Note: the PDK is modified. The flow below ran on IHP SG13G2 with a modified .lib file, in which the cells' delays, pin capacitances and power were randomly rescaled. The results are therefore not those of the original IHP SG13G2. The other PDK files (.lef, .gds, wire RC) are unchanged.

--- src/rtl/fetch_pkg.sv ---
// Shared constants for the fetch queue: redirect source encodings,
// the bubble instruction and the queue entry width helper.
package fetch_pkg;

  localparam logic [1:0] REDIR_TGT = 2'b00;
  localparam logic [1:0] REDIR_RET = 2'b01;
  localparam logic [1:0] REDIR_ISR = 2'b10;

  localparam int NOP = 0;

  function automatic int entry_bits(input int w, input int aw);
    return w + aw;
  endfunction

endpackage

--- src/rtl/fetch_fifo.sv ---
// DEPTH-entry circular FIFO of {instr, pc} with synchronous flush.
// Flush wins over push/pop; full+push+pop is legal (head read pre-edge).
module fetch_fifo import fetch_pkg::*; #(
  parameter int W     = 16,
  parameter int AW    = 32,
  parameter int DEPTH = 4
) (
  input  logic                     clk,
  input  logic                     rst,
  input  logic                     flush,
  input  logic                     push,
  input  logic [W-1:0]             push_instr,
  input  logic [AW-1:0]            push_pc,
  input  logic                     pop,
  output logic [W-1:0]             head_instr,
  output logic [AW-1:0]            head_pc,
  output logic [$clog2(DEPTH):0]   count
);

  localparam int PW = $clog2(DEPTH);
  localparam int CW = PW + 1;
  localparam int EW = entry_bits(W, AW);

  typedef struct packed {
    logic [W-1:0]  instr;
    logic [AW-1:0] pc;
  } entry_t;

  entry_t        mem_q [DEPTH];
  entry_t        head;
  logic [PW-1:0] rd_q, rd_d;
  logic [PW-1:0] wr_q, wr_d;
  logic [CW-1:0] cnt_q, cnt_d;

  always_comb begin
    rd_d  = rd_q;
    wr_d  = wr_q;
    cnt_d = cnt_q;
    if (flush) begin
      rd_d  = '0;
      wr_d  = '0;
      cnt_d = '0;
    end else begin
      if (push) wr_d = wr_q + 1'b1;
      if (pop)  rd_d = rd_q + 1'b1;
      cnt_d = cnt_q + CW'(push) - CW'(pop);
    end
  end

  always_ff @(posedge clk or posedge rst) begin
    if (rst) begin
      rd_q  <= '0;
      wr_q  <= '0;
      cnt_q <= '0;
    end else begin
      rd_q  <= rd_d;
      wr_q  <= wr_d;
      cnt_q <= cnt_d;
    end
  end

  always_ff @(posedge clk) begin
    if (push && !flush) begin
      mem_q[wr_q] <= EW'({push_instr, push_pc});
    end
  end

  assign head       = mem_q[rd_q];
  assign head_instr = head.instr;
  assign head_pc    = head.pc;
  assign count      = cnt_q;

endmodule

--- src/rtl/fetch_queue.sv ---
// Prefetch queue between instruction memory and decode, with redirect
// squash and return-register assembly. ISR vector enabled by FETCH_INT_EN.
module fetch_queue import fetch_pkg::*; #(
  parameter int            W          = 16,
  parameter int            AW         = 32,
  parameter int            DEPTH      = 4,
  parameter logic [AW-1:0] START_ADDR = '0,
  parameter logic [AW-1:0] ISR_ADDR   = '0
) (
  input  logic          clk,
  input  logic          rst,
  output logic          imem_req,
  output logic [AW-1:0] imem_addr,
  input  logic [W-1:0]  imem_rdata,
  output logic          dec_valid,
  input  logic          dec_ready,
  output logic [W-1:0]  dec_instr,
  output logic [AW-1:0] dec_pc,
  output logic [AW-1:0] dec_pc_1,
  input  logic          redir_valid,
  input  logic [1:0]    redir_src,
  input  logic [AW-1:0] redir_target,
  input  logic          pop_valid,
  input  logic          pop_hi,
  input  logic [W-1:0]  pop_data
);

  localparam int CW = $clog2(DEPTH) + 1;

  logic [AW-1:0]  pc_q, pc_d;
  logic [2*W-1:0] ret_q, ret_d;
  logic           inflight_q;
  logic           req_epoch_q;
  logic           epoch_q;

  logic [CW-1:0]  count;
  logic [CW:0]    used;
  logic [AW-1:0]  tgt;
  logic [W-1:0]   head_instr;
  logic [AW-1:0]  head_pc;
  logic           resp_ok;
  logic           deq;

  // Credit: queued plus outstanding never exceeds DEPTH.
  assign used     = {1'b0, count} + {{CW{1'b0}}, inflight_q};
  assign imem_req = !rst && !redir_valid
                 && (used < (CW+1)'(DEPTH));
  assign imem_addr = pc_q;

  assign resp_ok = inflight_q && (req_epoch_q == epoch_q);
  assign deq     = dec_valid && dec_ready;

  always_comb begin
    tgt = redir_target;
    case (redir_src)
      REDIR_TGT: tgt = redir_target;
      REDIR_RET: tgt = ret_q[AW-1:0];
`ifdef FETCH_INT_EN
      REDIR_ISR: tgt = ISR_ADDR;
`endif
      default:   tgt = redir_target;
    endcase
  end

`ifndef FETCH_INT_EN
  logic unused_isr;
  assign unused_isr = ^ISR_ADDR;
`endif

  always_comb begin
    pc_d = pc_q;
    if (redir_valid) pc_d = tgt;
    else if (imem_req) pc_d = pc_q + AW'(1);
  end

  always_comb begin
    ret_d = ret_q;
    if (pop_valid) begin
      if (pop_hi) ret_d = {pop_data, W'(0)};
      else        ret_d = {ret_q[2*W-1:W], pop_data};
    end
  end

  always_ff @(posedge clk or posedge rst) begin
    if (rst) begin
      pc_q        <= START_ADDR;
      ret_q       <= '0;
      inflight_q  <= 1'b0;
      req_epoch_q <= 1'b0;
      epoch_q     <= 1'b0;
    end else begin
      pc_q        <= pc_d;
      ret_q       <= ret_d;
      inflight_q  <= imem_req;
      req_epoch_q <= epoch_q;
      epoch_q     <= epoch_q ^ redir_valid;
    end
  end

  fetch_fifo #(
    .W     (W),
    .AW    (AW),
    .DEPTH (DEPTH)
  ) u_fifo (
    .clk        (clk),
    .rst        (rst),
    .flush      (redir_valid),
    .push       (resp_ok),
    .push_instr (imem_rdata),
    .push_pc    (pc_q - AW'(1)),
    .pop        (deq),
    .head_instr (head_instr),
    .head_pc    (head_pc),
    .count      (count)
  );

  assign dec_valid = (count != '0);
  assign dec_instr = dec_valid ? head_instr : W'(NOP);
  assign dec_pc    = dec_valid ? head_pc : '0;
  assign dec_pc_1  = dec_pc + AW'(1);

endmodule
--- config.mk ---
export PLATFORM = ihp-sg13g2
export DESIGN_NAME = fetch_queue
export DESIGN_NICKNAME = d
export VERILOG_FILES = /design/src/rtl/fetch_pkg.sv /design/src/rtl/fetch_fifo.sv /design/src/rtl/fetch_queue.sv
export SDC_FILE = /design/constraint.sdc
export NUM_CORES = 1
export LEC_CHECK = 0
export ABC_AREA = 1
export BUFFER_PORTS_ARGS = -buffer_cell sg13g2_buf_2
export CORE_MARGIN = 20
export CORE_UTILIZATION = 30
export CTS_CLUSTER_DIAMETER = 150
export DETAILED_ROUTE_END_ITERATION = 8
export HOLD_SLACK_MARGIN = 0.05
export LIB_FILES = /design/modified/sg13g2_stdcell_typ_1p20V_25C.lib
export MAX_ROUTING_LAYER = Metal4
export SLEW_MARGIN = 15
export SYNTH_ARGS = -nofsm -noshare
export SYNTH_HDL_FRONTEND = slang
export SYNTH_SLANG_ARGS = --single-unit
--- constraint.sdc ---
create_clock -name clk -period 1.6 [get_ports clk]
set_input_delay 0.08 -clock clk [delete_from_list [all_inputs] [get_ports clk]]
set_output_delay 0.08 -clock clk [all_outputs]
set_load 0.005 [all_outputs]
--- ihp-sg13g2_excerpts/config.mk ---
# Some lines of ihp-sg13g2/config.mk
# A value set with ?= is a default, which the design's own settings replace.
export DONT_USE_CELLS += \
sg13g2_lgcp_1 \
sg13g2_sighold \
sg13g2_slgcp_1 \
sg13g2_dfrbp_2
export IO_PLACER_V ?= Metal2
export IO_PLACER_H ?= Metal3
export CORE_MARGIN ?= 17.5
export PLACE_DENSITY ?= 0.65
export MIN_ROUTING_LAYER    ?= Metal2
export MAX_ROUTING_LAYER    ?= Metal5
--- ihp-sg13g2_excerpts/tech.lef ---
# Some lines of ihp-sg13g2/lef/sg13g2_tech.lef
LAYER Metal1
  TYPE ROUTING ;
  DIRECTION HORIZONTAL ;
  PITCH 0.42 ;
  WIDTH 0.16 ;
END Metal1
LAYER Metal2
  TYPE ROUTING ;
  DIRECTION VERTICAL ;
  PITCH 0.48 ;
  WIDTH 0.20 ;
END Metal2
LAYER Metal3
  TYPE ROUTING ;
  DIRECTION HORIZONTAL ;
  PITCH 0.42 ;
  WIDTH 0.20 ;
END Metal3
LAYER Metal4
  TYPE ROUTING ;
  DIRECTION VERTICAL ;
  PITCH 0.48 ;
  WIDTH 0.20 ;
END Metal4
LAYER Metal5
  TYPE ROUTING ;
  DIRECTION HORIZONTAL ;
  PITCH 0.42 ;
  WIDTH 0.20 ;
END Metal5
# Some lines of ihp-sg13g2/lef/sg13g2_stdcell.lef
SITE CoreSite
  CLASS CORE ;
  SIZE 0.48 BY 3.78 ;
END CoreSite
--- ihp-sg13g2_excerpts/setRC.tcl ---
# Some lines of ihp-sg13g2/setRC.tcl
# Resistance in kohm and capacitance in pF, per um of wire. Final timing uses extracted values instead.
set_layer_rc -layer Metal2 -resistance 2.53519E-03 -capacitance 1.69121E-04
set_layer_rc -layer Metal3 -resistance 1.54329E-03 -capacitance 1.82832E-04
set_layer_rc -layer Metal4 -resistance 6.31424E-04 -capacitance 1.66454E-04
set_layer_rc -layer Metal5 -resistance 6.84051E-04 -capacitance 8.57431E-05
set_wire_rc -signal -resistance 2.07259E-03 -capacitance 1.73072E-04
set_wire_rc -clock -resistance 2.48603E-03 -capacitance 1.44812E-04
--- ihp-sg13g2_excerpts/modified/cells.lib ---
/* modified .lib (not the original values) */
/* Excerpt of the modified library that the flow read. Cells: for some kinds of gate, the type with
   the most instances after synthesis of run 1. It also covers part of the worst setup path after
   synthesis of run 1. Delay tables are given for some arcs of that path, cut to the rows and
   columns near its slews and loads. The other tables are samples, cut to their first index points.
   Other cells, attributes and tables are omitted. */
/* /design/modified/sg13g2_stdcell_typ_1p20V_25C.lib (modified) */
library (sg13g2_stdcell_typ_1p20V_25C) {
  delay_model : table_lookup;
  capacitive_load_unit (1,pf);
  leakage_power_unit : "1pW";
  time_unit : "1ns";
  voltage_unit : "1V";
  input_threshold_pct_fall : 50;
  input_threshold_pct_rise : 50;
  nom_voltage : 1.2;
  output_threshold_pct_fall : 50;
  output_threshold_pct_rise : 50;
  slew_lower_threshold_pct_fall : 20;
  slew_lower_threshold_pct_rise : 20;
  slew_upper_threshold_pct_fall : 80;
  slew_upper_threshold_pct_rise : 80;
  power_lut_template (POWER_7x7ds1) {
    variable_1 : input_transition_time;
    variable_2 : total_output_net_capacitance;
  }
  lu_table_template (TIMING_DELAY_7x7ds1) {
    variable_1 : input_net_transition;
    variable_2 : total_output_net_capacitance;
  }
  power_lut_template (passive_POWER_7x1ds1) {
    variable_1 : input_transition_time;
  }
  cell (sg13g2_a21oi_1) {
    area : 9.072;
    cell_leakage_power : 93.8711;
    pin (Y) {
      direction : "output";
      function : "!((A1*A2)+B1)";
      timing () {
        related_pin : "A1";
        timing_sense : negative_unate;
        timing_type : combinational;
        cell_rise (TIMING_DELAY_7x7ds1) {
          index_1 ("0.0186, 0.0966");
          index_2 ("0.001, 0.0234");
          values ( \
            "0.0464411, 0.176916", \
            "0.0719213, 0.20905" \
          );
        }
      }
      internal_power () {
        related_pin : "B1";
        rise_power (POWER_7x7ds1) {
          index_1 ("0.0186, 0.0966");
          index_2 ("0.001, 0.0234");
          values ( \
            "0.00224888, 0.00269757", \
            "0.00218927, 0.00244801" \
          );
        }
      }
    }
    pin (A1) {
      direction : "input";
      capacitance : 0.00247141;
    }
    pin (A2) {
      direction : "input";
      capacitance : 0.00250058;
    }
    pin (B1) {
      direction : "input";
      capacitance : 0.0023602;
    }
  }
  cell (sg13g2_and2_1) {
    area : 9.072;
    cell_leakage_power : 112.84;
    pin (X) {
      direction : "output";
      function : "(A*B)";
      timing () {
        related_pin : "A";
        timing_sense : positive_unate;
        timing_type : combinational;
        cell_rise (TIMING_DELAY_7x7ds1) {
          index_1 ("0.0186, 0.0966");
          index_2 ("0.001, 0.0234, 0.039");
          values ( \
            "0.053038, 0.108066, 0.143028", \
            "0.0787898, 0.134596, 0.169498" \
          );
        }
      }
    }
    pin (A) {
      direction : "input";
      capacitance : 0.00203405;
    }
    pin (B) {
      direction : "input";
      capacitance : 0.0020289;
    }
  }
  cell (sg13g2_buf_1) {
    area : 7.2576;
    cell_leakage_power : 144.515;
    pin (X) {
      direction : "output";
      function : "A";
    }
    pin (A) {
      direction : "input";
      capacitance : 0.00235393;
    }
  }
  cell (sg13g2_buf_2) {
    area : 9.072;
    pin (X) {
      direction : "output";
      function : "A";
      timing () {
        related_pin : "A";
        timing_sense : positive_unate;
        timing_type : combinational;
        cell_fall (TIMING_DELAY_7x7ds1) {
          index_1 ("0.0186, 0.0966, 0.174");
          index_2 ("0.001, 0.0468, 0.078");
          values ( \
            "0.0335762, 0.0674124, 0.0867383", \
            "0.0535308, 0.088082, 0.107455", \
            "0.0666501, 0.102249, 0.121706" \
          );
        }
      }
    }
    pin (A) {
      direction : "input";
      capacitance : 0.00272403;
    }
  }
  cell (sg13g2_dfrbpq_1) {
    area : 48.9888;
    cell_leakage_power : 479.885;
    pin (Q) {
      direction : "output";
      function : "IQ";
      timing () {
        related_pin : "CLK";
        timing_sense : non_unate;
        timing_type : rising_edge;
        cell_fall (TIMING_DELAY_7x7ds1) {
          index_1 ("0.0186, 0.0966, 0.174");
          index_2 ("0.001, 0.0234");
          values ( \
            "0.0956567, 0.129653", \
            "0.118974, 0.153049", \
            "0.13465, 0.168706" \
          );
        }
      }
    }
    pin (CLK) {
      direction : "input";
      capacitance : 0.00210496;
      internal_power () {
        rise_power (passive_POWER_7x1ds1) {
          index_1 ("0.0186, 0.0966");
          values ( \
            "0.0102735, 0.00991427" \
          );
        }
      }
    }
    pin (D) {
      direction : "input";
      capacitance : 0.00107891;
    }
    pin (RESET_B) {
      direction : "input";
      capacitance : 0.00386586;
    }
    ff (IQ,IQN) {
      clear : "RESET_B'";
      clocked_on : "CLK";
      next_state : "D";
    }
  }
  cell (sg13g2_inv_1) {
    area : 5.4432;
    cell_leakage_power : 90.0946;
    pin (Y) {
      direction : "output";
      function : "!(A)";
      timing () {
        related_pin : "A";
        timing_sense : negative_unate;
        timing_type : combinational;
        cell_rise (TIMING_DELAY_7x7ds1) {
          index_1 ("0.0186, 0.0966, 0.174");
          index_2 ("0.001, 0.0234");
          values ( \
            "0.0168631, 0.0696155", \
            "0.0326634, 0.104451", \
            "0.0405566, 0.132045" \
          );
        }
      }
    }
    pin (A) {
      direction : "input";
      capacitance : 0.00283878;
    }
  }
  cell (sg13g2_mux2_1) {
    area : 18.144;
    cell_leakage_power : 263.583;
    pin (X) {
      direction : "output";
      function : "(!S*A0)+(S*A1)";
      timing () {
        related_pin : "A1";
        timing_sense : positive_unate;
        timing_type : combinational;
        cell_rise (TIMING_DELAY_7x7ds1) {
          index_1 ("0.0186, 0.0966");
          index_2 ("0.001, 0.0234");
          values ( \
            "0.042167, 0.0838937", \
            "0.0609216, 0.103581" \
          );
        }
      }
      internal_power () {
        related_pin : "S";
        rise_power (POWER_7x7ds1) {
          index_1 ("0.0186, 0.0966, 0.174");
          index_2 ("0.001, 0.0234");
          values ( \
            "0.00862293, 0.0089845", \
            "0.00853616, 0.00887939", \
            "0.00850652, 0.00878249" \
          );
        }
      }
    }
    pin (A0) {
      direction : "input";
      capacitance : 0.00216883;
    }
    pin (A1) {
      direction : "input";
      capacitance : 0.00225;
    }
    pin (S) {
      direction : "input";
      capacitance : 0.00393924;
    }
  }
  cell (sg13g2_nand2_1) {
    area : 7.2576;
    cell_leakage_power : 64.184;
    pin (Y) {
      direction : "output";
      function : "!(A*B)";
    }
    pin (A) {
      direction : "input";
      capacitance : 0.00314566;
    }
    pin (B) {
      direction : "input";
      capacitance : 0.00324615;
    }
  }
  cell (sg13g2_nand2_2) {
    area : 10.8864;
    pin (Y) {
      direction : "output";
      function : "!(A*B)";
      timing () {
        related_pin : "A";
        timing_sense : negative_unate;
        timing_type : combinational;
        cell_fall (TIMING_DELAY_7x7ds1) {
          index_1 ("0.0186, 0.0966");
          index_2 ("0.001, 0.0468, 0.078");
          values ( \
            "0.0224848, 0.104074, 0.157938", \
            "0.039418, 0.137607, 0.192125" \
          );
        }
      }
    }
    pin (A) {
      direction : "input";
      capacitance : 0.00609487;
    }
    pin (B) {
      direction : "input";
      capacitance : 0.00622731;
    }
  }
  cell (sg13g2_nor2_1) {
    area : 7.2576;
    cell_leakage_power : 80.4358;
    pin (Y) {
      direction : "output";
      function : "!(A+B)";
    }
    pin (A) {
      direction : "input";
      capacitance : 0.00240214;
    }
    pin (B) {
      direction : "input";
      capacitance : 0.00230606;
    }
  }
  cell (sg13g2_nor2_2) {
    area : 10.8864;
    pin (Y) {
      direction : "output";
      function : "!(A+B)";
      timing () {
        related_pin : "B";
        timing_sense : negative_unate;
        timing_type : combinational;
        cell_rise (TIMING_DELAY_7x7ds1) {
          index_1 ("0.0186, 0.0966, 0.174");
          index_2 ("0.001, 0.0234");
          values ( \
            "0.0248487, 0.0794538", \
            "0.0412679, 0.106594", \
            "0.0497168, 0.12929" \
          );
        }
      }
    }
    pin (A) {
      direction : "input";
      capacitance : 0.00458462;
    }
    pin (B) {
      direction : "input";
      capacitance : 0.00442741;
    }
  }
  cell (sg13g2_o21ai_1) {
    area : 9.072;
    cell_leakage_power : 149.435;
    pin (Y) {
      direction : "output";
      function : "!((A1+A2)*B1)";
      timing () {
        related_pin : "A1";
        timing_sense : negative_unate;
        timing_type : combinational;
        cell_rise (TIMING_DELAY_7x7ds1) {
          index_1 ("0.0186, 0.0966");
          index_2 ("0.001, 0.0234, 0.039");
          values ( \
            "0.0568153, 0.190083, 0.281336", \
            "0.0810461, 0.217627, 0.309121" \
          );
        }
      }
    }
    pin (A1) {
      direction : "input";
      capacitance : 0.00323669;
    }
    pin (A2) {
      direction : "input";
      capacitance : 0.00320698;
    }
    pin (B1) {
      direction : "input";
      capacitance : 0.00308124;
    }
  }
  cell (sg13g2_tiehi) {
    area : 7.2576;
    cell_leakage_power : 67.9373;
    pin (L_HI) {
      direction : "output";
      function : "1";
    }
  }
  cell (sg13g2_xnor2_1) {
    area : 14.5152;
    cell_leakage_power : 155.814;
    pin (Y) {
      direction : "output";
      function : "!(A^B)";
      timing () {
        related_pin : "B";
        timing_sense : non_unate;
        timing_type : combinational;
        cell_rise (TIMING_DELAY_7x7ds1) {
          index_1 ("0.0186, 0.0966, 0.174");
          index_2 ("0.001, 0.0234, 0.039");
          values ( \
            "0.0273412, 0.104522, 0.156735", \
            "0.0437547, 0.125409, 0.177791", \
            "0.0540485, 0.145288, 0.198232" \
          );
        }
      }
    }
    pin (A) {
      direction : "input";
      capacitance : 0.00624019;
    }
    pin (B) {
      direction : "input";
      capacitance : 0.00564802;
    }
  }
}
Results with the modified .lib:
# ---- After elaboration in Yosys (flattened, before gate mapping)
# Memories as Yosys holds them, arrays and structs flattened.
# Cells that the tools add are included.
dict set report totals {
  ff_bits 74
  ram_bits 192
  inputBits 72
  out_inout_bits 114
  word_cells 47
  memories 1
}
# name words word_bits read_ports rd_clocked_by_memory_dff write_ports line_no
set memory_table {}
lappend memory_table {u_fifo.mem_q 4 48 1 0 1 fetch_fifo.sv:29} ;# entry_t mem_q [DEPTH];
dict set report op_classes {
  n_addsub 8
  n_lt_le_gt_ge 1
  eq_ne 2
  muxes 13
  bitwise 1
  reduce_logical 12
}
# op count
set op_table {}
lappend op_table {{2-to-1 mux 32 bit} 4}
lappend op_table {{adder 32 x 1 -> 32 bit (second input constant)} 2}
lappend op_table {{2-to-1 mux 16 bit} 2}
lappend op_table {{subtractor 32 x 1 -> 32 bit (second input constant)} 1}
lappend op_table {{2-to-1 mux 2 bit} 4}
lappend op_table {{nonzero test 2 bit} 3}
lappend op_table {{logical AND 1 bit} 5}
lappend op_table {{adder 2 x 1 -> 2 bit (second input constant)} 2}
lappend op_table {{adder 3 x 1 -> 4 bit} 1}
lappend op_table {{less-than comparator 4 x 3 -> 1 bit (second input constant)} 1}
lappend op_table {{adder 3 x 1 -> 3 bit} 1}
lappend op_table {{2-to-1 mux 3 bit} 1}
lappend op_table {{nonzero test 3 bit} 1}
lappend op_table {{subtractor 3 x 1 -> 3 bit} 1}
lappend op_table {{== test 2 x 1 -> 1 bit (second input constant)} 1}
lappend op_table {{logical NOT 1 bit} 2}
lappend op_table {{2-to-1 mux 1 bit} 2}
lappend op_table {{AND reduction 2 bit} 1}
lappend op_table {{== test 1 bit} 1}
lappend op_table {{bitwise XOR 1 bit} 1}

# ---- Logic depth before layout (Yosys ltp)
# Gate-level depths: netlist of run 1.
dict set report depth {
  word_depth 5
  ltp_mapped 25
  ltp_nobuf 25
}

# ---- Modules after synthesis
# From an unflattened synthesis of run 1, not the netlist that was laid out.
dict set report unflattened {
  hier_cells 1668
  area_unflattened_um2 25851.3
}
# module instances cells_per_inst area_each_um2 seq_area_each_um2
set modules_own_cells {}
lappend modules_own_cells {fetch_fifo 1 986 17086.2 9748.8}
lappend modules_own_cells {fetch_queue 1 682 8765.1 3282.2}

# ---- Least setup slack after synthesis of run 1
# OpenSTA, ideal clock, no wires.
dict set report synth_path {
  kind {register to register}
  start {register pc_q[0], in the netlist imem_addr[0]}
  end {memory u_fifo.mem_q[0][31] in the netlist's numbering}
  setup_time_ns 0.071
  t_arrival_ns 1.671
  t_required_ns 1.529
  setup_slack_ns -0.141
  stages_incl_launch_ff 25
  path_buffers 1
  synth_period_minus_slack_ns 1.741
  path_cell_list {dfrbpq_1 > nor2_2 > nand2_2 > nor2_2 > nand2_2 > nor2_2 > nand2_2 > nor2_2 > nand2_2 > nor2_2 > nand2_2 > nor2_2 > nand2_2 > nor2_2 > nand3_1 > nor3_2 > nand3_1 > nor2_2 > nand2_2 > nor2_2 > nand3_1 > buf_2 > nor2_2 > xnor2_1 > mux2_1}
}
dict set report synth_via {
  elab_chain_cells 1
}
# item line_no
set synth_rtl {}
lappend synth_rtl {{start, declared} fetch_queue.sv:30} ;# logic [AW-1:0] pc_q, pc_d;
lappend synth_rtl {{start signal, assigned} fetch_queue.sv:92} ;# pc_q <= pc_d;
lappend synth_rtl {{subtractor 32 x 1 -> 32 bit} fetch_queue.sv:110} ;# .push_pc (pc_q - AW'(1)),
lappend synth_rtl {{end, declared} fetch_fifo.sv:29}
# Every way passes these cells.

# ---- Final worst setup path of run 1
dict set report layout_path {
  start {register u_fifo.rd_q[0]}
  end {output dec_pc_1[28]}
}
dict set report layout_via {
  elab_chain_cells 3
}
# item line_no
set layout_rtl {}
lappend layout_rtl {{start, declared} fetch_fifo.sv:31} ;# logic [PW-1:0] rd_q, rd_d;
lappend layout_rtl {{start signal, assigned} fetch_fifo.sv:56} ;# rd_q <= rd_d;
lappend layout_rtl {{memory read (4 x 48 bit)} --}
lappend layout_rtl {{2-to-1 mux 32 bit} fetch_queue.sv:119} ;# assign dec_pc = dec_valid ? head_pc : '0;
lappend layout_rtl {{adder 32 x 1 -> 32 bit} fetch_queue.sv:120} ;# assign dec_pc_1 = dec_pc + AW'(1);
lappend layout_rtl {{end, declared} fetch_queue.sv:19} ;# output logic [AW-1:0] dec_pc_1,
# Every way passes these cells.

# ---- Cells and area after synthesis of run 1, for the excerpt's cell types
# lib_cell count total_area_um2
set synth_cells_by_type {}
lappend synth_cells_by_type {dfrbpq_1 266 13031.0}
lappend synth_cells_by_type {a21oi_1 224 2032.1}
lappend synth_cells_by_type {nor2_1 219 1589.4}
lappend synth_cells_by_type {inv_1 176 958.0}
lappend synth_cells_by_type {nand2_1 149 1081.4}
lappend synth_cells_by_type {mux2_1 117 2122.8}
lappend synth_cells_by_type {o21ai_1 107 970.7}
lappend synth_cells_by_type {buf_1 92 667.7}
lappend synth_cells_by_type {xnor2_1 39 566.1}
lappend synth_cells_by_type {nor2_2 14 152.4}
lappend synth_cells_by_type {nand2_2 9 98.0}
lappend synth_cells_by_type {and2_1 8 72.6}
lappend synth_cells_by_type {buf_2 4 36.3}
lappend synth_cells_by_type {tiehi 1 7.3}
lappend synth_cells_by_type {{other types (16)} 169 1762.6}
lappend synth_cells_by_type {total 1594 25148.4}

# ---- Slew, load and delay along the worst setup path after synthesis of run 1
# OpenSTA, ideal clock, no wires.
dict set report synth_path_start {
  kind {register to register}
  launch_clk_at_ns 0.0000
}
# lib_cell arc edge_in_out input_transition_ns output_load_pF arc_delay_ns
set synth_arcs {}
lappend synth_arcs {dfrbpq_1 {CLK to Q} {rise to fall} 0.0000 0.0234 0.1241}
lappend synth_arcs {nor2_2 {A to Y} {fall to rise} 0.0488 0.0143 0.0719}
lappend synth_arcs {nand2_2 {A to Y} {rise to fall} 0.0633 0.0099 0.0500}
lappend synth_arcs {nor2_2 {B to Y} {fall to rise} 0.0399 0.0119 0.0572}
lappend synth_arcs {nand2_2 {A to Y} {rise to fall} 0.0556 0.0099 0.0480}
lappend synth_arcs {nor2_2 {B to Y} {fall to rise} 0.0388 0.0119 0.0569}
lappend synth_arcs {nand2_2 {A to Y} {rise to fall} 0.0555 0.0099 0.0479}
lappend synth_arcs {nor2_2 {B to Y} {fall to rise} 0.0388 0.0119 0.0569}
lappend synth_arcs {nand2_2 {A to Y} {rise to fall} 0.0555 0.0099 0.0479}
lappend synth_arcs {nor2_2 {B to Y} {fall to rise} 0.0388 0.0119 0.0569}
lappend synth_arcs {nand2_2 {A to Y} {rise to fall} 0.0555 0.0099 0.0479}
lappend synth_arcs {nor2_2 {B to Y} {fall to rise} 0.0388 0.0119 0.0569}
lappend synth_arcs {nand2_2 {A to Y} {rise to fall} 0.0555 0.0099 0.0479}
lappend synth_arcs {nor2_2 {B to Y} {fall to rise} 0.0388 0.0113 0.0555}
lappend synth_arcs {nand3_1 {A to Y} {rise to fall} 0.0537 0.0161 0.1220}
lappend synth_arcs {nor3_2 {C to Y} {fall to rise} 0.1264 0.0138 0.1090}
lappend synth_arcs {nand3_1 {A to Y} {rise to fall} 0.1077 0.0131 0.1239}
lappend synth_arcs {nor2_2 {B to Y} {fall to rise} 0.1130 0.0119 0.0762}
lappend synth_arcs {nand2_2 {A to Y} {rise to fall} 0.0648 0.0099 0.0504}
lappend synth_arcs {nor2_2 {B to Y} {fall to rise} 0.0401 0.0169 0.0703}
lappend synth_arcs {nand3_1 {A to Y} {rise to fall} 0.0715 0.0027 0.0583}
lappend synth_arcs {buf_2 {A to X} {fall to fall} 0.0457 0.0197 0.0544}
lappend synth_arcs {nor2_2 {B to Y} {fall to rise} 0.0239 0.0151 0.0608}
lappend synth_arcs {xnor2_1 {B to Y} {rise to rise} 0.0643 0.0091 0.0659}
lappend synth_arcs {mux2_1 {A1 to X} {rise to rise} 0.0638 0.0011 0.0532}
dict set report synth_capture {
  t_arrival_ns 1.6706
  t_required_ns 1.5293
  setup_slack_ns -0.1413
}

Results with the modified .lib:
==> results.ini, run 1 <==
[run_status]
status = finished, violations left
failed_checks = setup timing

[synth]
synth_top_area_share_pct = 51.8
syn_inst = 1594
synth_top_area_cell = dfrbpq_1
syn-cell-area_um2 = 25100
synth_cell_type_count = 30
synthFlopType = dfrbpq_1
yosysSeqAreaShare_pct = 51.8
synth_seq_cells = 266
yosysWarnings = 1
synthTopCellsByArea = dfrbpq_1 52%, mux2_1 8.4%, a21oi_1 8.1%
avgSynthCellArea_um2 = 15.8

[timing]
layout_setup_ws_ns = -0.174
drv_fanout = 0
setup_viol = 26
slew_viol_final = 0
min_period_over_period_pct = 111
finalWorstPathRequiredPeriod_ns = 1.77
hold-worst-slack_ns = 0.0875
slew_headroom_pct = 86.9
rsz0062_at_grt = yes
fin_worst_skew_ns = 0.00412
tightest_slew_ns = 0.329
tns_ns = -1.67
max_freq_mhz = 564
final-hold-violation-count = 0

[routing]
drt_iter0_markers = 526
via_count = 12100
route.detailed.drc = 0
wl_mm = 57.0
firstDrtPassIters = 4
wl_per_cell_um = 25.9
viasPerCell = 5.50
postRouteAntennaNets = 0

[grt]
grt.total_usage_pct = 9.29
antenna_found_initial = 0
grt_pass1_wl_mm = 86.2
grt_overflow = 0
grt_pass1_vias = 12700
grt_max_degree = 9

[clock_network]
clk_pin_slew_worst_paths_ns = 0.01
cts_root_buffer = buf_16
clock_latency_ns = 0.14
cts.sinks = 266
cts_tree = done
cts_buffers = 43
cts.path.max_buffers = 3
htree_levels = 3

[setup_path]
cp_cell_sequence = buf_2 -> o21ai_1 -> a21oi_2 -> nor3_2 -> nand4_1 -> buf_2 -> nor2_2 -> buf_2 -> nand4_1 -> buf_2 -> nor4_2 -> nand2_1 -> nor3_2 -> nand3_1 -> buf_2 -> nor3_2 -> nand3_1 -> buf_2 -> buf_1 -> buf_8 -> nor2_2 -> xnor2_1 -> buf_2
critical_path_class = flop to output port
max_stage_delay_ns = 0.12
critPathMostFrequentCell = buf_2
cp_slowest_cell = dfrbpq_2
cp-start-kind = flop
worstPathMaxFanout = 4
r2r_slack_ns = -0.04
critPathCaptureType = output port
cp.required_ns = 1.52
worstPathArrival_ns = 1.69

[layout]
antenna_cells = 0
final_util_pct = 39.4
fin_area_um2 = 32300
drive_gt1_share_pct = 17.2
final_common_cell = dfrbpq_1
regArea_um2 = 13000
fillers = 5140
final_cell_mix = 263 x dfrbpq_1, 225 x buf_1, 220 x buf_2
multi_input_area_um2 = 10700
final_nets = 2267
syn2layout_area_growth_pct = 28.5

[place]
port_buffers = 185
placed_cell_area_um2 = 29300
place_congestion = 0.672
dp_hpwl_mm = 45.4

[floorplanning]
die_height_um = 330
initial_core_util_pct = 30.7
die_w_um = 330
fp.coreArea_um2 = 81900
io_pins = 186
n_tap_cell = 0
rows = 75
die_area_um2 = 109000

[power]
leakage_nw = 3790
power_density_nw_per_um2 = 765
report.power.total_mw = 24.7
ir_drop_mv = 12.4

[worst_hold_path]
hp-class = input port to flop

[job]
drv_cap = 0

state kept, by name (all words and copies together), names as in the netlist:
register and count:
u_fifo.count 3, u_fifo.mem_q 192, u_fifo.wr_q 2, req_epoch_q 1, imem_addr 32, ret_q 32
epoch_q 1, u_fifo.rd_q 2, inflight_q 1
power by group:
part / internal (mW) / switching [mW] / total (mW)
sequential: 10.9 / 0.646 / 11.5
clock: 4.48 / 1.99 / 6.47
combinational: 3.27 / 3.49 / 6.76
synthesized netlist by cell type (2+ instances only):
| master | number |
|---|---|
| nor2b_2 | 3 |
| nor3_2 | 11 |
| mux2_1 | 117 |
| and2_1 | 8 |
| inv_1 | 176 |
| nand2_2 | 9 |
| nor2b_1 | 12 |
| a221oi_1 | 5 |
| inv_2 | 2 |
| nor2_1 | 219 |
| a22oi_1 | 27 |
| xor2_1 | 7 |
| nor3_1 | 60 |
| buf_1 | 92 |
| xnor2_1 | 39 |
| o21ai_1 | 107 |
| nand3_1 | 20 |
| nand2_1 | 149 |
| nand4_1 | 3 |
| nor4_1 | 3 |
| a21oi_1 | 224 |
| dfrbpq_1 | 266 |
| nand2b_1 | 12 |
| nor2_2 | 14 |
| buf_2 | 4 |
final cells by class:
cell class | instances | share of cell area [%]
tie | 192 | 4.31
timing repair buffer | 462 | 12.2
sequential | 266 | 40.3
clock buffer | 50 | 6.90
multi-input combinational | 1052 | 33.1
inverter | 178 | 3.05
clock inverter | 1 | 0.0337
metrics by stage:
stage | cells | setup slack (ns)
floorplan | 1785 | -0.129
global placement | 2106 | -0.0490
detailed placement | 2106 | -0.0740
CTS | 2176 | -0.218
global route | 2201 | -0.357
finish | 2201 | -0.174
critical path: cells and delay by family, from the launching register on:
kind / cells / cell delay (ns)
AND/OR/NAND/NOR: 11 / 0.76
buffers and inverters: 9 / 0.43
AO/OA/AOI/OAI: 2 / 0.19
flip-flops: 1 / 0.12
XOR/XNOR: 1 / 0.05
path summary, 6_finish.rpt:
check | cells after the start | end | startpoint
min in group asynchronous | 3 | imem_addr[1] | rst
worst max-delay path | 23 | dec_pc_1[28] | u_fifo.rd_q[0]
max in group asynchronous | 6 | ret_q[28] | rst
worst min-delay path | 3 | ret_q[8] | pop_data[8]
worst max register to register | 25 | u_fifo.mem_q[0][25] | imem_addr[1]
worst min register to register | 0 | req_epoch_q | epoch_q
logic make-up after synthesis:
group,Yosys count,share of synthesized area (%)
other,1,0.0289
AOI/OAI and AO/OA,365,13.5
buffers and inverters,275,6.72
muxes,117,8.44
and+or+nand+nor,524,16.8
DFF,266,51.8
xor gates and xnor gates,46,2.66
metal layers:
| layer | part of all wire, % | wire (um) | vias to the layer above | global-route usage [%] |
|---|---|---|---|---|
| Metal3 | 45 | 25600 | 169 | 11.0 |
| Metal2 | 53 | 30400 | 5452 | 16.4 |
| Metal5 | 0 | 0 | - | - |
| Metal1 | - | - | 6476 | - |
| Metal4 | 1.8 | 1020 | 0 | 0.0785 |
timing repair:
action | 4_1_cts | 5_1_grt
setup buffers | 7 | 28
hold buffers | 12 | 0
hold endpoints to repair | 16 | 0
resized for setup | 4 | 80
endpoints found under the setup margin | 19 | 62
pin swaps | 5 | 24
Power figures use the tool's default switching activity.
==> run 2, diff against run 1 <==
--- a/config.mk
+++ b/config.mk
@@ -14,6 +14,7 @@
 export HOLD_SLACK_MARGIN = 0.05
 export LIB_FILES = /design/modified/sg13g2_stdcell_typ_1p20V_25C.lib
 export MAX_ROUTING_LAYER = Metal4
+export SKIP_LAST_GASP = 1
 export SLEW_MARGIN = 15
 export SYNTH_ARGS = -nofsm -noshare
 export SYNTH_HDL_FRONTEND = slang
Results with the modified .lib:
==> results.ini, run 2 (synthesized netlist as in run 1, its figures left out) <==
[run_status]
status = finished, violations left  ; unchanged
failed_checks = setup timing  ; unchanged

[layout]
final_nets = 2267  ; unchanged
final_common_cell = dfrbpq_1  ; unchanged
fillers = 5141  ; was 5,140
fin_area_um2 = 32300  ; about the same
antenna_cells = 0  ; unchanged
largest_reg_flops = 192  ; unchanged
final_util_pct = 39.4  ; about the same
final_cell_mix = 263 x dfrbpq_1, 225 x buf_1, 220 x buf_2  ; unchanged
drive_gt1_share_pct = 17.0  ; was 17.2%
syn2layout_area_growth_pct = 28.4  ; was 28.5%
largest_register = u_fifo.mem_q  ; unchanged
instances_no_fill = 2201  ; unchanged

[routing]
via_count = 12100  ; about the same
viasPerCell = 5.50  ; about the same
postRouteAntennaNets = 0  ; unchanged
wl_per_cell_um = 25.8  ; was 25.9 um
firstDrtPassIters = 4  ; unchanged
drt_iter0_markers = 489  ; was 526
wl_mm = 56.8  ; was 57.0 mm
route.detailed.drc = 0  ; unchanged

[setup_path]
critPathTopFamily = simple AND/OR/NAND/NOR gates  ; unchanged
critPathCaptureType = output port  ; unchanged
cp.required_ns = 1.52  ; about the same
worstPathMaxFanout = 4  ; unchanged
cp_cell_sequence = buf_2 -> o21ai_1 -> a21oi_2 -> nor3_2 -> nand4_1 -> buf_2 -> nor2_2 -> buf_2 -> nand4_1 -> buf_2 -> nor4_2 -> nand2_1 -> nor3_2 -> nand3_1 -> buf_2 -> nor3_2 -> nand3_1 -> buf_2 -> buf_1 -> buf_8 -> nor2_2 -> xnor2_1 -> buf_2  ; unchanged
max_stage_delay_ns = 0.12  ; about the same
critPathMostFrequentCell = buf_2  ; unchanged
cp_num_buf_inv = 9  ; unchanged
critical_path_class = flop to output port  ; unchanged
cp-start-kind = flop  ; unchanged
worstPathArrival_ns = 1.69  ; about the same
r2r_slack_ns = -0.04  ; about the same
cp_slowest_cell = dfrbpq_2  ; unchanged

[grt]
grt_pass1_wl_mm = 86.2  ; unchanged
grt_pass1_vias = 12700  ; unchanged
grt_max_degree = 9  ; unchanged
grt.total_usage_pct = 9.29  ; unchanged
grt_overflow = 0  ; unchanged
antenna_found_initial = 0  ; unchanged

[timing]
layout_setup_ws_ns = -0.171  ; was -0.174 ns
final-hold-violation-count = 0  ; unchanged
rsz0062_at_grt = yes  ; unchanged
drv_fanout = 0  ; unchanged
tightest_slew_ns = 0.333  ; was 0.329 ns
setup_viol = 23  ; was 26
slew_viol_final = 0  ; unchanged
slew_headroom_pct = 86.7  ; was 86.9%
fin_worst_skew_ns = 0.00391  ; was 0.00412 ns
min_period_over_period_pct = 111  ; about the same
finalWorstPathRequiredPeriod_ns = 1.77  ; about the same
max_freq_mhz = 565  ; was 564 MHz

[floorplanning]
rows = 75  ; unchanged
io_pins = 186  ; unchanged
fp.coreArea_um2 = 81900  ; unchanged
die_area_um2 = 109000  ; unchanged
die_height_um = 330  ; unchanged
die_w_um = 330  ; unchanged
n_tap_cell = 0  ; unchanged
initial_core_util_pct = 30.7  ; unchanged

[clock_network]
cts_root_buffer = buf_16  ; unchanged
cts_tree = done  ; unchanged
clock_latency_ns = 0.14  ; about the same
cts_buffers = 43  ; unchanged
cts.path.max_buffers = 3  ; unchanged
clk_pin_slew_worst_paths_ns = 0.01  ; about the same
htree_levels = 3  ; unchanged
cts.sinks = 266  ; unchanged

[place]
dp_cells = 2106  ; unchanged
place_congestion = 0.672  ; unchanged
dp_hpwl_mm = 45.4  ; unchanged
placed_cell_area_um2 = 29300  ; unchanged
pre_cts_ws_ns = -0.0740  ; unchanged
port_buffers = 185  ; unchanged

[power]
switchingPower_mw = 6.12  ; about the same
internal_power_mw = 18.6  ; about the same
power_density_nw_per_um2 = 766  ; was 765 nW/um^2
p_clk_share_pct = 26.2  ; about the same
p_seq_share_pct = 46.5  ; about the same
leakage_nw = 3790  ; about the same
report.power.total_mw = 24.7  ; about the same
combPwrFrac_pct = 27.3  ; about the same
ir_drop_mv = 12.4  ; about the same
p_sw_share_pct = 24.8  ; about the same

[worst_hold_path]
hp-class = input port to flop  ; unchanged

[job]
drv_cap = 0  ; unchanged

## run 2: changes by cell type in the layout (fill, tap and decap cells not counted)
cell and delta:
inv_4 -1, nor2_2 -1, nor3_2 -3, nor3_1 +3, inv_2 +1, nor2_1 +1
## run 2: per-stage QoR
step,hold slack (ns),setup TNS [ns]
floorplan,0.134,-3.03
global placement,0.141,-0.213
detailed placement,0.140,-0.284
CTS,0.0528,-2.00
global route,0.0596,-9.82
finish,0.0877,-1.60
## run 2: final cells by class
type / count / area [um^2] / area share [%]
clock buffers: 50 / 2230 / 6.91
clock inverters: 1 / 10.9 / 0.0337
inverters: 178 / 982 / 3.04
multi-input cells: 1052 / 10700 / 33.1
flip-flops and latches: 266 / 13000 / 40.4
tie cells: 192 / 1390 / 4.32
repair buffers: 462 / 3950 / 12.2
## run 2: path summary, 6_finish.rpt
kind / startpoint / endpoint / cells past startpoint
setup / recovery: u_fifo.rd_q[0] / dec_pc_1[28] / 23
hold / removal: pop_data[8] / ret_q[8] / 3
setup reg to reg: imem_addr[1] / u_fifo.mem_q[0][25] / 25
hold reg to reg: epoch_q / req_epoch_q / 0
max in group asynchronous: rst / ret_q[28] / 6
min in group asynchronous: rst / imem_addr[1] / 3
## run 2: what timing repair did
item / CTS / global route
gates resized for setup: 4 / 75
hold endpoints to repair: 16 / 0
endpoints found under the setup margin: 19 / 62
hold buffers: 12 / 0
setup buffers: 7 / 28
pin swaps: 5 / 24
## run 2: layer usage
layer | GRT usage, % | wire length, um | up-vias
Metal5 | - | 0 | -
Metal4 | 0.0785 | 1060 | 0
Metal3 | 11.0 | 25600 | 175
Metal2 | 16.4 | 30200 | 5456
Metal1 | - | - | 6472
## run 2: worst min-delay path: stages
cell	delay, ns
buf_2	0.03
inv_1	0.04
o21ai_1	0.05
## run 2: power by group through the flow
stage	registers [mW]	clock network, mW	logic (mW)
after global placement	11.5	0	6.52
final	11.5	6.47	6.75
after floorplan	11.3	0	3.79
after detailed placement	11.5	0	6.65
after CTS	11.5	6.51	6.74
after global routing	11.6	6.77	7.59
==> run 3, diff against run 2 <==
--- a/config.mk
+++ b/config.mk
@@ -5,7 +5,7 @@
 export SDC_FILE = /design/constraint.sdc
 export NUM_CORES = 1
 export LEC_CHECK = 0
-export ABC_AREA = 1
+export ABC_AREA = 0
 export BUFFER_PORTS_ARGS = -buffer_cell sg13g2_buf_2
 export CORE_MARGIN = 20
 export CORE_UTILIZATION = 30
Results with the modified .lib:
==> results.ini, run 3 <==
[setup_path]
r2r_slack_ns = 0.24  ; was -0.04 ns
critPathCaptureType = output port  ; unchanged
worstPathArrival_ns = 1.37  ; was 1.69 ns
r2r-start = imem_addr[1]  ; unchanged
worstPathMaxFanout = 8  ; was 4
crit_cells = 10  ; was 23
cp_cell_sequence = buf_2 -> buf_4 -> mux4_1 -> nand2_1 -> nor4_2 -> buf_1 -> nand4_1 -> or3_1 -> a21oi_2 -> buf_2  ; was buf_2 -> o21ai_1 -> a21oi_2 -> nor3_2 -> nand4_1 -> buf_2 -> nor2_2 -> buf_2 -> nand4_1 -> buf_2 -> nor4_2 -> nand2_1 -> nor3_2 -> nand3_1 -> buf_2 -> nor3_2 -> nand3_1 -> buf_2 -> buf_1 -> buf_8 -> nor2_2 -> xnor2_1 -> buf_2
cp.required_ns = 1.52  ; about the same
cp_num_buf_inv = 4  ; was 9
critPathTopFamily = simple AND/OR/NAND/NOR gates  ; unchanged
cp-start-kind = flop  ; unchanged
max_stage_delay_ns = 0.17  ; was 0.12 ns
ff2ff_path_depth = 8  ; was 25
reg2reg_to = u_fifo.mem_q[1][31]  ; was u_fifo.mem_q[0][25]
critPathMostFrequentCell = buf_2  ; unchanged
cp_slowest_cell = or3_1  ; was dfrbpq_2
critical_path_class = flop to output port  ; unchanged

[synth]
yosys.area_share.simple_pct = 15.1  ; was 16.8%
synth_mux_area_share_pct = 18.2  ; was 8.44%
post-synth-top-count-cell = dfrbpq_1  ; unchanged
yosysWarnings = 1  ; unchanged
synth_top_area_cell = dfrbpq_1  ; unchanged
avgSynthCellArea_um2 = 19.3  ; was 15.8 um^2
synth_xor_area_share_pct = 4.63  ; was 2.66%
synthTopCellsByArea = dfrbpq_1 51%, mux2_1 10%, mux4_1 7.8%  ; was dfrbpq_1 52%, mux2_1 8.4%, a21oi_1 8.1%
syn-cell-area_um2 = 25400  ; was 25,100 um^2
syn_inst = 1314  ; was 1,594
synth_seq_cells = 266  ; unchanged
synth_comb_area_leader = multiplexers  ; was simple AND/OR/NAND/NOR gates
synth_cell_type_count = 34  ; was 30
ys_top_cells_by_count = 266 x dfrbpq_1, 199 x nand2_1, 152 x o21ai_1, 146 x mux2_1, 99 x buf_1  ; was 266 x dfrbpq_1, 224 x a21oi_1, 219 x nor2_1, 176 x inv_1, 149 x nand2_1
yosysSeqAreaShare_pct = 51.3  ; was 51.8%
synthFlopType = dfrbpq_1  ; unchanged
synth_compound_area_share_pct = 6.39  ; was 13.5%
synth_top_area_share_pct = 51.3  ; was 51.8%

[power]
combPwrFrac_pct = 17.1  ; was 27.3%
leakage_nw = 4000  ; was 3790 nW
p_seq_share_pct = 51.8  ; was 46.5%
internal_power_mw = 16.6  ; was 18.6 mW
p_sw_share_pct = 20.7  ; was 24.8%
ir_drop_mv = 34.8  ; was 12.4 mV
p_clk_share_pct = 31.1  ; was 26.2%
report.power.total_mw = 21.0  ; was 24.7 mW
switchingPower_mw = 4.33  ; was 6.12 mW
power_density_nw_per_um2 = 667  ; was 766 nW/um^2

[floorplanning]
initial_core_util_pct = 30.4  ; was 30.7%
die_w_um = 331  ; was 330 um
fp.coreArea_um2 = 83400  ; was 81,900 um^2
n_tap_cell = 0  ; unchanged
die_area_um2 = 109000  ; about the same
rows = 76  ; was 75
die_height_um = 331  ; was 330 um
io_pins = 186  ; unchanged

[timing]
drv_fanout = 0  ; unchanged
max_freq_mhz = 688  ; was 565 MHz
slew_headroom_pct = 89.2  ; was 86.7%
min_period_over_period_pct = 90.8  ; was 111%
hold-worst-slack_ns = 0.100  ; was 0.0877 ns
fin_worst_skew_ns = 0.0119  ; was 0.00391 ns
rsz0062_at_grt = no  ; was yes
finalWorstPathRequiredPeriod_ns = 1.45  ; was 1.77 ns
setup_viol = 0  ; was 23
final-hold-violation-count = 0  ; unchanged
slew_viol_final = 0  ; unchanged
tns_ns = 0  ; was -1.60 ns
tightest_slew_ns = 0.271  ; was 0.333 ns

[layout]
drive_gt1_share_pct = 14.0  ; was 17.0%
final_common_cell = dfrbpq_1  ; unchanged
final_nets = 1869  ; was 2,267
multi_input_area_um2 = 11300  ; was 10,700 um^2
antenna_cells = 0  ; unchanged
largest_register = u_fifo.mem_q  ; unchanged
syn2layout_area_growth_pct = 23.9  ; was 28.4%
fillers = 5122  ; was 5,141
final_cell_mix = 265 x dfrbpq_1, 199 x nand2_1, 193 x buf_2  ; was 263 x dfrbpq_1, 225 x buf_1, 220 x buf_2
largest_reg_flops = 192  ; unchanged
regArea_um2 = 13000  ; about the same

[clock_network]
clock_latency_ns = 0.15  ; was 0.14 ns
cts_tree = done  ; unchanged
cts_root_buffer = buf_16  ; unchanged
cts.sinks = 266  ; unchanged
cts_buffers = 43  ; unchanged
cts.path.max_buffers = 3  ; unchanged
htree_levels = 3  ; unchanged
clk_pin_slew_worst_paths_ns = 0.01  ; about the same

[grt]
grt_overflow = 0  ; unchanged
antenna_found_initial = 0  ; unchanged
grt_max_degree = 9  ; unchanged
grt_pass1_vias = 11600  ; was 12,700
grt_pass1_wl_mm = 86.1  ; was 86.2 mm
grt.total_usage_pct = 9.44  ; was 9.29%

[routing]
drt_iter0_markers = 494  ; was 489
via_count = 10800  ; was 12,100
wl_per_cell_um = 32.1  ; was 25.8 um
postRouteAntennaNets = 0  ; unchanged
wl_mm = 57.8  ; was 56.8 mm
firstDrtPassIters = 5  ; was 4
route.detailed.drc = 0  ; unchanged
viasPerCell = 6.01  ; was 5.50

[worst_hold_path]
holdPathStages = 3  ; unchanged
hp-class = input port to flop  ; unchanged
min_from = redir_target[28]  ; was pop_data[8]
hold_end = imem_addr[28]  ; was ret_q[8]

[place]
dp_hpwl_mm = 46.3  ; was 45.4 mm
place_congestion = 0.666  ; was 0.672
port_buffers = 185  ; unchanged

[run_status]
status = complete, no violations  ; was finished, violations left

[job]
drv_cap = 0  ; unchanged

run 3: cell count changes after synthesis, moves of 22 or more:
cell,change
mux2_1,+29
mux4_1,+52
inv_1,-146
nor3_1,-43
and2_1,+42
nor2_1,-171
nand2_1,+50
o21ai_1,+45
nand3_1,+22
a21oi_1,-210
run 3: routing by layer:
metal | vias up | GRT usage (%) | wire, um
Metal4 | 0 | 0.0584 | 1170
Metal5 | - | - | 0
Metal2 | 5035 | 16.5 | 30300
Metal3 | 195 | 11.3 | 26300
Metal1 | 5600 | - | -
run 3: logic make-up after synthesis:
group                  after synthesis
AND/OR/NAND/NOR                    445
flip-flops                         266
multiplexers                       198
AO/OA/AOI/OAI                      176
buffers and inverters              147
XOR/XNOR                            81
other                                1
run 3: worst max-delay path by stage:
stage / from / to / slack, ns
after floorplan: imem_addr[1] / u_fifo.mem_q[1][31] / 0.45
after global placement: u_fifo.rd_q[0] / dec_pc_1[26] / 0.25
after detailed placement: u_fifo.rd_q[0] / dec_pc_1[26] / 0.18
after CTS: u_fifo.rd_q[0] / dec_pc_1[22] / 0.05
after global routing: u_fifo.rd_q[0] / dec_pc_1[26] / 0.01
final: u_fifo.rd_q[0] / dec_pc_1[26] / 0.15
run 3: stage by stage:
step / util (%) / instance area (um^2) / instances / worst slack, ns
global placement: 34.2 / 28600 / 1714 / 0.251
finish: 37.7 / 31400 / 1803 / 0.147
floorplan: - / 26800 / 1505 / 0.447
CTS: 37.6 / 31400 / 1801 / 0.0521
global route: 37.7 / 31400 / 1803 / 0.0145
detailed placement: 34.2 / 28600 / 1714 / 0.178
run 3: layout make-up:
cell class / instances / share of cell area (%)
Clock buffer: 51 / 7.19
Inverter: 31 / 0.542
Multi-Input combinational cell: 900 / 35.8
Sequential cell: 266 / 41.4
Tie cell: 192 / 4.43
Timing Repair Buffer: 363 / 10.6
run 3: power groups by stage:
stage	Sequential (mW)	Clock, mW	Combinational [mW]
4_1_cts	10.9	6.59	3.62
5_1_grt	11.0	6.83	3.97
3_3_place_gp	10.9	0	3.49
3_5_place_dp	10.9	0	3.54
2_1_floorplan	10.6	0	2.46
6_report	10.9	6.52	3.58
run 3: tightest hold or removal path, stage by stage:
cell and delay, ns:
buf_2 0.03, mux2_1 0.05, mux2_1 0.04
run 3: what timing repair did:
item | CTS | global route
gates resized for setup | 0 | 3
setup buffers | 1 | 1
pin swaps | 1 | 1
hold endpoints to repair | 94 | 1
hold buffers | 35 | 1
endpoints found under the setup margin | 1 | 15
